==> config.mk <==
export PLATFORM = asap7
export DESIGN_NAME = serial_add_seq
export DESIGN_NICKNAME = d
export VERILOG_FILES = /design/src/rtl/serial_add_seq.sv
export SDC_FILE = /design/constraint.sdc
export NUM_CORES = 1
export LEC_CHECK = 0
export ABC_AREA = 1
export BUFFER_PORTS_ARGS = -buffer_cell BUFx2_ASAP7_75t_R
export CAP_MARGIN = 20
export CORE_ASPECT_RATIO = 1.25
export CORE_UTILIZATION = 64
export CORNER = WC
export CTS_BUF_LIST = BUFx2_ASAP7_75t_R
export CTS_CLUSTER_DIAMETER = 25
export DETAILED_ROUTE_END_ITERATION = 10
export PLACE_DENSITY = 0.95
export SLEW_MARGIN = 20
export SYNTH_ARGS = -nofsm -noshare
export SYNTH_HDL_FRONTEND = slang
export SYNTH_SLANG_ARGS = --single-unit
==> constraint.sdc <==
# times in ps, capacitances in fF
create_clock -name clk -period 800 [get_ports clk]
set_clock_uncertainty 5 [all_clocks]
set_input_delay 80 -clock clk [delete_from_list [all_inputs] [get_ports clk]]
set_output_delay 80 -clock clk [all_outputs]
set_load 0.5 [all_outputs]
==> src/rtl/serial_add_seq.sv <==
// serial_add_seq: multi-cycle adder that adds two WIDTH-bit operands plus a
// carry-in, SLICE bits per clock, least-significant slice first. A carry
// flip-flop links the slices. Results (sum, carry-out, signed overflow) are
// registered and change only on the completion edge.
module serial_add_seq #(
   parameter int WIDTH = 8,   // operand and sum width, >= 2
   parameter int SLICE = 1    // bits added per cycle, divides WIDTH
) (
   input  logic             clk,
   input  logic             rst_n,
   input  logic             start,
   input  logic [WIDTH-1:0] a,
   input  logic [WIDTH-1:0] b,
   input  logic             cin,
   output logic [WIDTH-1:0] sum,
   output logic             cout,
   output logic             ovf,
   output logic             busy,
   output logic             done
);

   localparam int N  = WIDTH / SLICE;
   localparam int CW = (N > 1) ? $clog2(N) : 1;

   typedef enum logic {IDLE, RUN} state_t;

   state_t           state_q, state_d;
   logic [CW-1:0]    cnt_q, cnt_d;
   logic             carry_q, carry_d;
   logic [WIDTH-1:0] a_q, a_d;
   logic [WIDTH-1:0] b_q, b_d;
   logic [WIDTH-1:0] res_q, res_d;
   logic [WIDTH-1:0] sum_q, sum_d;
   logic             cout_q, cout_d;
   logic             ovf_q, ovf_d;
   logic             done_q, done_d;

   // Slice adder outputs
   logic [SLICE-1:0] slice_s;
   logic             slice_c;      // carry out of the slice's top bit
   logic             slice_c_top;  // carry into the slice's top bit

   // Ripple full-adder chain over the low SLICE bits of the operand shifters
   always_comb begin
      logic c;
      c           = carry_q;
      slice_s     = '0;
      slice_c_top = carry_q;
      for (int i = 0; i < SLICE; i++) begin
         slice_c_top = c;
         slice_s[i]  = a_q[i] ^ b_q[i] ^ c;
         c           = (a_q[i] & b_q[i]) | (c & (a_q[i] ^ b_q[i]));
      end
      slice_c = c;
   end

   // Next-state and datapath control; defaults hold every register
   always_comb begin
      state_d = state_q;
      cnt_d   = cnt_q;
      carry_d = carry_q;
      a_d     = a_q;
      b_d     = b_q;
      res_d   = res_q;
      sum_d   = sum_q;
      cout_d  = cout_q;
      ovf_d   = ovf_q;
      done_d  = 1'b0;
      case (state_q)
         IDLE: begin
            if (start) begin
               a_d     = a;
               b_d     = b;
               carry_d = cin;
               cnt_d   = '0;
               state_d = RUN;
            end
         end
         RUN: begin
            // Operands shift right so the next slice always sits at bit 0;
            // result slices enter from the top and shift down.
            a_d     = a_q >> SLICE;
            b_d     = b_q >> SLICE;
            res_d   = (res_q >> SLICE) | (WIDTH'(slice_s) << (WIDTH - SLICE));
            carry_d = slice_c;
            if (cnt_q == CW'(N - 1)) begin
               // The last slice holds the MSB, so its carries give cout/ovf
               sum_d   = res_d;
               cout_d  = slice_c;
               ovf_d   = slice_c_top ^ slice_c;
               done_d  = 1'b1;
               cnt_d   = '0;
               state_d = IDLE;
            end else begin
               cnt_d = cnt_q + CW'(1);
            end
         end
         default: state_d = IDLE;
      endcase
   end

   // State and datapath registers with asynchronous active-low reset
   always_ff @(posedge clk or negedge rst_n) begin
      if (!rst_n) begin
         state_q <= IDLE;
         cnt_q   <= '0;
         carry_q <= 1'b0;
         a_q     <= '0;
         b_q     <= '0;
         res_q   <= '0;
         sum_q   <= '0;
         cout_q  <= 1'b0;
         ovf_q   <= 1'b0;
         done_q  <= 1'b0;
      end else begin
         state_q <= state_d;
         cnt_q   <= cnt_d;
         carry_q <= carry_d;
         a_q     <= a_d;
         b_q     <= b_d;
         res_q   <= res_d;
         sum_q   <= sum_d;
         cout_q  <= cout_d;
         ovf_q   <= ovf_d;
         done_q  <= done_d;
      end
   end

   assign sum  = sum_q;
   assign cout = cout_q;
   assign ovf  = ovf_q;
   assign busy = (state_q == RUN);
   assign done = done_q;

endmodule

==> results.sh, run 1 <==
export IMPL_status="finished clean"
export IMPL_ys_types=28
export IMPL_multi_input_area_sq_um=12.8
export IMPL_die_area_sq_um=79.5
export IMPL_layout_cells_non_filler=311
export IMPL_grt_pass1_wl_um=764
export IMPL_cts_tree="done"
export IMPL_fin_tns_setup_ps=0
export IMPL_rows=28
export IMPL_cts_num_sinks=39
export IMPL_hold_class="input pin to async pin"
export IMPL_synth_cells=188
export IMPL_worstPathMaxFanout=42
export IMPL_die_h_um=9.72
export IMPL_io_pins=32
export IMPL_grt_use_total_pct=7.37
export IMPL_sequentialPowerShare_pct=40.8
export IMPL_crit_path_end_kind="register"
export IMPL_drc_errors=0
export IMPL_synth_area_leaders="DFFASRHQNx1 48%, OAI21x1 9.5%, NOR2x1 6.6%, AOI21x1 5.3%, NAND3x1 5.3%"
export IMPL_port_buffers=31
export IMPL_p_leak_nw=296
export IMPL_slew_viol_final=0
export IMPL_yosysTopAreaCellShare_pct=48.4
export IMPL_clkLatencyLatePin_ps=81
export IMPL_initialDrtViolationCount=31
export IMPL_grt_max_degree=43
export IMPL_htreeDepth=2
export IMPL_fmax_ghz=2.39
export IMPL_core_area_sq_um=46.1
export IMPL_fin_nets=275
export IMPL_p_int_uw=111
export IMPL_grt_overflow=0
export IMPL_post_synth_top_count_cell="DFFASRHQNx1"
export IMPL_grt_pass1_vias=1739
export IMPL_yosysTopAreaCell="DFFASRHQNx1"
export IMPL_numCtsBuffers=5
export IMPL_switching_power_uw=87.7
export IMPL_powerDensity_nw_per_um2=5650
export IMPL_fin_crit_sh_pct=52.2
export IMPL_cp_start_kind="register"
export IMPL_hold_violations=0
export IMPL_synth_main_ff_cell="DFFASRHQNx1"
export IMPL_yosysWarnings=1
export IMPL_ff2ff_path_depth=3
export IMPL_postCtsSetupBuffers=0
export IMPL_wl_m3_um=230
export IMPL_worstPathRequired_ps=847
export IMPL_pre_cts_slack_ps=392
export IMPL_rsz0062_at_grt="false"
export IMPL_regArea_sq_um=14.8
export IMPL_pwr_share_clk_pct=10.4
export IMPL_synth_cell_area_sq_um=30.5
export IMPL_yosys_top_cells_count="39 x DFFASRHQNx1, 27 x INVx1, 25 x OAI21x1"
export IMPL_vdd_drop_max_mv=1.22
export IMPL_worst_slew_pin_transition_ps=230
export IMPL_dp_cells=303
export IMPL_timing_final_ws_setup_ps=382
export IMPL_setup_violations=0
export IMPL_drv_cap=0
export IMPL_dr_pass1_iters=2
export IMPL_crit_arrival_ps=465
export IMPL_post_dp_hpwl_um=317
export IMPL_drive_gt1_share_pct=23.5
export IMPL_fin_crit_ps=418
export IMPL_routed_wl_um=427
export IMPL_r2r_start="busy$_DFF_PN0_"
export IMPL_initial_core_util_pct=66.2
export IMPL_place_gp_congestion=0.487
export IMPL_rrSetupSlack_ps=382
export IMPL_hold_buffers=0
export IMPL_via_count=1773
export IMPL_relSlewSlack_pct=28.1
export IMPL_m2_length_um=142
export IMPL_clockBufferDepth=2
export IMPL_syn2layout_area_growth_pct=15.3
export IMPL_avgSynthCellArea_sq_um=0.162
export IMPL_yosysSeqAreaShare_pct=48.4
export IMPL_criticalPathCategory="register to register"
export IMPL_swShare_pct=44.1
export IMPL_combPwrFrac_pct=48.8
export IMPL_final_fill_count=238
export IMPL_via_per_inst=5.70
export IMPL_ys_ff_latch=39
export IMPL_clk_pin_slew_ps=56
export IMPL_wl_m4_um=41
export IMPL_r2r_end="a_q[7]$_DFFE_PN0P_"
export IMPL_routedWlPerCell_um=1.37
export IMPL_clockRootBuffer="BUFx2"
export IMPL_synthArstFlopShare_pct=100
export IMPL_die_w_um=8.18
export IMPL_cts_resized=0
export IMPL_ant_nets=0
export IMPL_insertedDiodeCount=0
==> routing by layer <==
layer  share of wire (%)  global-route usage [%]  vias up
M1                     -                       -      679
M2                    33                    15.6      990
M3                    54                    15.0       87
M4                   9.6                    3.28       17
M5                   3.0                    2.38        0
M6                     0                       0        0
M7                     0                       0        -
==> kinds of logic (layout without fill, tap and decap cells) <==
group,count (synthesis),in the layout,synth area share [%]
other cells,1,39,0.143
flops,39,39,48.4
simple gates,54,54,21.2
fa+ha+maj,1,1,0.668
xor+xnor,2,2,1.05
compound gates,51,51,19.0
buf+inv,40,69,9.50
==> power by group through the flow <==
stage / registers, mW / logic, mW / clock network, mW
finish: 0.0812 / 0.0970 / 0.0207
CTS: 0.0813 / 0.0978 / 0.0211
global placement: 0.0822 / 0.0955 / 0
detailed placement: 0.0826 / 0.0974 / 0
floorplan: 0.0781 / 0.0954 / 0
global route: 0.0825 / 0.103 / 0.0224
==> state kept, by name, indices dropped and copies added (netlist names) <==
name and cells:
a_q 8, b_q 8, busy 1, carry_q 1
cnt_q 3, cout 1, done 1, ovf 1
res_q 7, sum 8
==> cell type report <==
cell class	instances	share of cell area [%]
clock buffers	5	1.03
multi-input cells	108	36.4
tie cells	39	4.84
clock inverters	3	0.538
flip-flops and latches	39	42.0
inverters	29	3.89
repair buffers	32	6.71
well taps	56	4.64
==> per-stage QoR <==
step / util [%] / instance area (sq um) / hold slack (ps) / power [mW]
2_1_floorplan: - / 32.2 / 46.8 / 0.173
3_3_place_gp: 75.1 / 34.7 / 77.4 / 0.178
3_5_place_dp: 75.1 / 34.7 / 78.9 / 0.180
4_1_cts: 76.3 / 35.2 / 10.4 / 0.200
5_1_grt: 76.4 / 35.2 / 7.18 / 0.208
6_report: 76.4 / 35.2 / 10.8 / 0.199
==> critical path, stage by stage, from the launching register on <==
cell	delay [ps]
DFFASRHQNx1	117
BUFx3	126
AND2x4	83
AO22x1	50
==> how the worst max path moves through the flow <==
stage | startpoint | end | slack, ps | cells after the start
2_1_floorplan | carry_q$_DFFE_PN0P_ | sum[7]$_DFFE_PN0P_ | 464 | 5
6_report | busy$_DFF_PN0_ | a_q[7]$_DFFE_PN0P_ | 382 | 3
5_1_grt | busy$_DFF_PN0_ | a_q[7]$_DFFE_PN0P_ | 371 | 3
3_3_place_gp | busy$_DFF_PN0_ | b_q[7]$_DFFE_PN0P_ | 395 | 3
3_5_place_dp | busy$_DFF_PN0_ | a_q[7]$_DFFE_PN0P_ | 392 | 3
4_1_cts | busy$_DFF_PN0_ | a_q[7]$_DFFE_PN0P_ | 382 | 3
==> layout by cell type (no fill, tap or decap) <==
| cell type | netlist | routed |
|---|---|---|
| NOR2x1 | 23 | 23 |
| NAND2x2 | 10 | 10 |
| AOI22x1 | 1 | 1 |
| NAND3x1 | 10 | 10 |
| OR3x1 | 1 | 1 |
| BUFx3 | 3 | 2 |
| FAx1 | 1 | 1 |
| AO21x1 | 7 | 7 |
| OA21x2 | 1 | 1 |
| DFFASRHQNx1 | 39 | 39 |
| INVx3 | 0 | 1 |
| XOR2x2 | 1 | 1 |
| INVx2 | 0 | 2 |
| TIEHIx1 | 1 | 39 |
| INVx4 | 1 | 1 |
| OAI22x1 | 1 | 1 |
| INVx5 | 1 | 1 |
| OAI21x1 | 25 | 25 |
| XNOR2x2 | 1 | 1 |
| AND2x4 | 1 | 1 |
| NOR3x2 | 1 | 1 |
| AOI21x1 | 14 | 14 |
| AO22x1 | 2 | 2 |
| NOR2x2 | 3 | 3 |
| INVx1 | 27 | 27 |
| NAND2x1 | 5 | 5 |
| BUFx2 | 1 | 35 |
No activity file was read; power rests on OpenSTA's default activity.
==> run 2: changes to the inputs <==
CORE_UTILIZATION = 59   (was 64)
PLACE_DENSITY = 0.93   (was 0.95)
clock period = 437 ps   (was 800 ps; I/O delays follow)
==> run 2 against run 1 <==
  * Cell count grew 10%
  * Utilization down 0.85 points
  * Count of clock-buffer cells in the layout did not move
  * Worst setup slack got worse by 340 ps
  * Critical endpoint is now busy
  * Sequential power up 83%
  * Combinational power increased by 91%
  * Sequential share of layout area shrank 2.7 points
==> results.sh, run 2 (same netlist as run 1, synthesis figures left out) <==
export IMPL_dp_cells=308
export IMPL_relSlewSlack_pct=54.1
export IMPL_grt_max_degree=41
export IMPL_crit_buf_inv=3
export IMPL_grt_pass1_wl_um=840
export IMPL_layout_common_cells="63 x BUFx2, 39 x DFFASRHQNx1, 39 x TIEHIx1, 27 x INVx1, 25 x OAI21x1"
export IMPL_clockRootBuffer="BUFx2"
export IMPL_core_area_sq_um=49.9
export IMPL_hold_violations=0
export IMPL_criticalPathCategory="register to primary output"
export IMPL_grt_overflow=0
export IMPL_drive_gt1_share_pct=31.3
export IMPL_status="finished clean"
export IMPL_cp_common_cell="BUFx2"
export IMPL_routed_wl_um=487
export IMPL_hold_start="cin"
export IMPL_numCtsBuffers=5
export IMPL_switching_power_uw=163
export IMPL_fmax_ghz=2.54
export IMPL_via_per_inst=5.68
export IMPL_cpPeakStageDelay_ps=123
export IMPL_clkLatencyLatePin_ps=81
export IMPL_ant_nets=0
export IMPL_dr_pass1_iters=4
export IMPL_regArea_sq_um=14.8
export IMPL_r2r_start="busy$_DFF_PN0_"
export IMPL_syn2layout_area_growth_pct=23.3
export IMPL_worstPathMaxFanout=9
export IMPL_grt_use_total_pct=7.93
export IMPL_layout_cells_non_filler=342
export IMPL_cts_tree="done"
export IMPL_rsz0062_at_grt="false"
export IMPL_routedWlPerCell_um=1.42
export IMPL_post_dp_hpwl_um=353
export IMPL_rows=29
export IMPL_whs_endpoint="carry_q$_DFFE_PN0P_"
export IMPL_clk_pin_slew_ps=56
export IMPL_fin_nets=304
export IMPL_grt_pass1_vias=1961
export IMPL_place_gp_congestion=0.519
export IMPL_drv_cap=0
export IMPL_worst_slew_pin_transition_ps=147
export IMPL_sequentialPowerShare_pct=40.0
export IMPL_startpoint="busy$_DFF_PN0_"
export IMPL_vdd_drop_max_mv=2.28
export IMPL_final_common_cell="BUFx2"
export IMPL_cp_start_kind="register"
export IMPL_die_area_sq_um=84.7
export IMPL_die_w_um=8.44
export IMPL_port_buffers=31
export IMPL_htreeDepth=2
export IMPL_io_pins=32
export IMPL_ff2ff_path_depth=5
export IMPL_drc_errors=0
export IMPL_via_count=1944
export IMPL_clockBufferDepth=2
export IMPL_hold_class="input pin to register"
export IMPL_powerDensity_nw_per_um2=9870
export IMPL_crit_family="buffers and inverters"
export IMPL_cp_cell_sequence="INVx5 > BUFx2 > BUFx2"
export IMPL_slowest_stage="DFFASRHQNx1"
export IMPL_rrSetupSlack_ps=62
export IMPL_die_h_um=10.0
export IMPL_cts_num_sinks=39
export IMPL_final_fill_count=219
export IMPL_insertedDiodeCount=0
export IMPL_pwr_share_clk_pct=10.2
export IMPL_p_leak_nw=332
export IMPL_slew_viol_final=0
export IMPL_swShare_pct=43.9
export IMPL_crit_arrival_ps=345
export IMPL_initial_core_util_pct=61.2
export IMPL_crit_path_end_kind="primary output"
export IMPL_cts_resized=0
export IMPL_fin_tns_setup_ps=0
export IMPL_p_int_uw=208
export IMPL_hold_depth=4
export IMPL_fin_crit_ps=393
export IMPL_combPwrFrac_pct=49.8
export IMPL_r2r_end="a_q[1]$_DFFE_PN0P_"
export IMPL_multi_input_area_sq_um=12.8
export IMPL_fin_crit_sh_pct=90.0
export IMPL_worstPathRequired_ps=388
export IMPL_initialDrtViolationCount=102
export IMPL_setup_violations=0
[run 2: changes by cell type in the layout (fill, tap and decap cells not counted), sizes merged]
cell  previous run  this run
BUF             37        66
[run 2: worst max path at each step]
stage	to	slack, ps	cells after the start
CTS	busy	11	3
detailed placement	a_q[0]$_DFFE_PN0P_	81	4
floorplan	sum[7]$_DFFE_PN0P_	101	5
global route	busy	32	3
global placement	a_q[0]$_DFFE_PN0P_	88	4
finish	busy	44	3
[run 2: metal layers]
layer  wire, um  track usage, %  up-vias
M7            0               0        -
M6            0               0        0
M5           19            2.97        0
M4           51            3.43       20
M3          277            17.7      111
M2          138            14.5     1076
M1            -               -      737
[run 2: stage by stage]
stage | hold WS [ps] | instance area, sq um | worst slack [ps] | util [%] | power (mW)
5_1_grt | 0.431 | 37.7 | 31.6 | 75.5 | 0.387
6_report | 6.41 | 37.7 | 43.5 | 75.5 | 0.372
3_5_place_dp | 44.7 | 35.2 | 81.5 | 70.6 | 0.332
3_3_place_gp | 73.7 | 34.8 | 87.7 | 69.8 | 0.327
4_1_cts | 1.49 | 37.3 | 11.1 | 74.8 | 0.372
2_1_floorplan | 10.5 | 32.2 | 101 | - | 0.317
[run 2: power groups by stage]
| stage | clock [mW] | combinational (mW) | sequential [mW] |
|---|---|---|---|
| 2_1_floorplan | 0 | 0.174 | 0.143 |
| 5_1_grt | 0.0411 | 0.195 | 0.151 |
| 3_5_place_dp | 0 | 0.180 | 0.153 |
| 3_3_place_gp | 0 | 0.176 | 0.152 |
| 4_1_cts | 0.0386 | 0.183 | 0.150 |
| 6_report | 0.0379 | 0.185 | 0.149 |
[run 2: cell type report]
cell class              instances  share of cell area (%)
inverters                      29                    3.64
well taps                      58                    4.49
multi-input cells             108                    34.0
flip-flops and latches         39                    39.2
repair buffers                 61                    12.6
tie cells                      39                    4.53
clock buffers                   5                   0.967
clock inverters                 3                   0.503
[run 2: what timing repair did]
action	4_1_cts	5_1_grt
setup endpoints to repair	0	1
hold buffers	21	4
setup buffers	0	1
endpoints found under the hold margin	25	4
[run 2: worst reg2reg max path, stage by stage, from the launching register on]
cell,delay (ps)
DFFASRHQNx1,116
BUFx2,52
BUFx5,83
NOR2x1,62
AOI21x1,33
OAI21x1,22
==> run 3: changes to the inputs <==
CORE_UTILIZATION = 58   (was 59)
CTS_BUF_LIST = unset   (was BUFx2_ASAP7_75t_R)
PLACE_DENSITY = 0.92   (was 0.93)
==> run 3 against run 2 <==
  * Worst setup slack better by 21 ps
  * Non-clock buffer count down 7
  * Via count down 4.6%
  * Sequential power about the same
  * Fmax up 5.7%
  * Hold slack better by 0.16 ps
  * Register-to-register slack better by 3 ps
  * Cell count down 2.0%
  * Critical path depth up 2
  * Global-route usage down 0.23 points
  * Count of clock-buffer cells in the layout up 2
  * Critical endpoint is now sum[7]$_DFFE_PN0P_
==> results.sh, run 3 (same netlist as run 1, synthesis figures left out) <==
export IMPL_cp_cell_sequence="INVx1 > FAx1 > INVx1 > NAND3x1 > NAND2x2"
export IMPL_status="finished clean"
export IMPL_final_common_cell="BUFx2"
export IMPL_ant_nets=0
export IMPL_clockRootBuffer="BUFx2"
export IMPL_crit_arrival_ps=421
export IMPL_grt_overflow=0
export IMPL_worstPathRequired_ps=486
export IMPL_fin_nets=297
export IMPL_core_area_sq_um=50.3
export IMPL_layout_common_cells="56 x BUFx2, 39 x DFFASRHQNx1, 39 x TIEHIx1, 27 x INVx1, 25 x OAI21x1"
export IMPL_cp_start_kind="register"
export IMPL_swShare_pct=42.6
export IMPL_grt_use_total_pct=7.70
export IMPL_r2r_start="carry_q$_DFFE_PN0P_"
export IMPL_drive_gt1_share_pct=29.6
export IMPL_io_pins=32
export IMPL_combPwrFrac_pct=47.8
export IMPL_clockBufferDepth=2
export IMPL_crit_path_end_kind="register"
export IMPL_hold_depth=4
export IMPL_whs_endpoint="b_q[6]$_DFFE_PN0P_"
export IMPL_rsz0062_at_grt="false"
export IMPL_vdd_drop_max_mv=2.15
export IMPL_hold_start="b[6]"
export IMPL_syn2layout_area_growth_pct=21.7
export IMPL_fin_tns_setup_ps=0
export IMPL_initialDrtViolationCount=25
export IMPL_crit_buf_inv=2
export IMPL_powerDensity_nw_per_um2=10300
export IMPL_rows=29
export IMPL_clk_pin_slew_ps=57
export IMPL_htreeDepth=2
export IMPL_initial_core_util_pct=60.7
export IMPL_sequentialPowerShare_pct=39.1
export IMPL_fin_area_sq_um=37.2
export IMPL_dr_pass1_iters=4
export IMPL_drv_cap=0
export IMPL_insertedDiodeCount=0
export IMPL_setup_violations=0
export IMPL_r2r_end="sum[7]$_DFFE_PN0P_"
export IMPL_worstPathMaxFanout=3
export IMPL_cpPeakStageDelay_ps=115
export IMPL_grt_pass1_wl_um=817
export IMPL_slew_viol_final=0
export IMPL_p_int_uw=219
export IMPL_cts_resized=0
export IMPL_cts_tree="done"
export IMPL_routedWlPerCell_um=1.41
export IMPL_numCtsBuffers=5
export IMPL_die_area_sq_um=85.9
export IMPL_drc_errors=0
export IMPL_hold_violations=0
export IMPL_worst_slew_pin_transition_ps=169
export IMPL_via_per_inst=5.54
export IMPL_pwr_share_clk_pct=13.2
export IMPL_clkLatencyLatePin_ps=80
export IMPL_p_leak_nw=325
export IMPL_grt_max_degree=40
export IMPL_die_w_um=8.49
export IMPL_via_count=1855
export IMPL_crit_family="adder cells"
export IMPL_die_h_um=10.1
export IMPL_fmax_ghz=2.69
export IMPL_relSlewSlack_pct=47.1
export IMPL_grt_pass1_vias=1870
export IMPL_hold_class="input pin to register"
export IMPL_routed_wl_um=472
export IMPL_fin_crit_sh_pct=85.2
export IMPL_switching_power_uw=163
export IMPL_post_dp_hpwl_um=345
export IMPL_fin_crit_ps=372
export IMPL_cp_common_cell="INVx1"
export IMPL_rrSetupSlack_ps=65
export IMPL_criticalPathCategory="register to register"
export IMPL_port_buffers=31
export IMPL_dpl_cell_area_sq_um=34.8
export IMPL_cts_num_sinks=39
export IMPL_ff2ff_path_depth=5
export IMPL_slowest_stage="FAx1"
export IMPL_place_gp_congestion=0.498
## run 3: cell count changes in the layout (fill, tap and decap cells not counted)
cell	before	now
BUFx10	2	1
BUFx2	63	56
BUFx3	0	3
BUFx5	1	0
BUFx8	0	1
INVx2	2	0
## run 3: metrics by stage
stage          power (mW)  utilization [%]  std cells  setup slack, ps  hold slack [ps]
3_5_place_dp        0.332             69.2        306             70.3             75.5
3_3_place_gp        0.327             69.2        306             90.7             74.0
5_1_grt             0.397             73.9        335             50.6             1.41
6_report            0.382             73.9        335             64.8             6.57
4_1_cts             0.384             73.4        332             64.0             1.60
2_1_floorplan       0.317                -        226              101             10.5
## run 3: tightest hold or removal path: stages
cell and delay (ps):
BUFx2 24, BUFx2 28, AOI21x1 17, OAI21x1 12
## run 3: worst max-delay path by stage
stage,from,to,slack (ps),cells past startpoint
2_1_floorplan,carry_q$_DFFE_PN0P_,sum[7]$_DFFE_PN0P_,101,5
3_3_place_gp,carry_q$_DFFE_PN0P_,sum[7]$_DFFE_PN0P_,91,5
3_5_place_dp,carry_q$_DFFE_PN0P_,sum[7]$_DFFE_PN0P_,70,5
4_1_cts,carry_q$_DFFE_PN0P_,sum[7]$_DFFE_PN0P_,64,5
5_1_grt,carry_q$_DFFE_PN0P_,sum[7]$_DFFE_PN0P_,51,5
6_report,carry_q$_DFFE_PN0P_,sum[7]$_DFFE_PN0P_,65,5
## run 3: power by group through the flow
| stage | registers [mW] | logic [mW] | clock network [mW] |
|---|---|---|---|
| after floorplan | 0.143 | 0.174 | 0 |
| after detailed placement | 0.152 | 0.180 | 0 |
| after CTS | 0.149 | 0.183 | 0.0512 |
| after global placement | 0.150 | 0.176 | 0 |
| after global routing | 0.151 | 0.193 | 0.0531 |
| final | 0.149 | 0.182 | 0.0502 |
## run 3: area by class of cell
class                      count  area (sq um)
tap                           58          1.69
fill                         228          13.2
clock inverter                 1        0.0729
multi-input combinational    108          12.8
timing repair buffer          54          3.98
inverter                      29          1.37
tie                           39          1.71
clock buffer                   7         0.744
sequential                    39          14.8
## run 3: repair_timing
action	CTS	global route
hold buffers	18	3
endpoints found under the hold margin	17	39
setup buffers	0	0
## run 3: layer usage
layer  wire length (um)  GRT usage, %  vias to the layer above
M6                    0             0                        0
M7                    0             0                        -
M5                   14          2.59                        0
M3                  259          16.7                       96
M1                    -             -                      723
M2                  153          15.1                     1015
M4                   44          3.11                       21
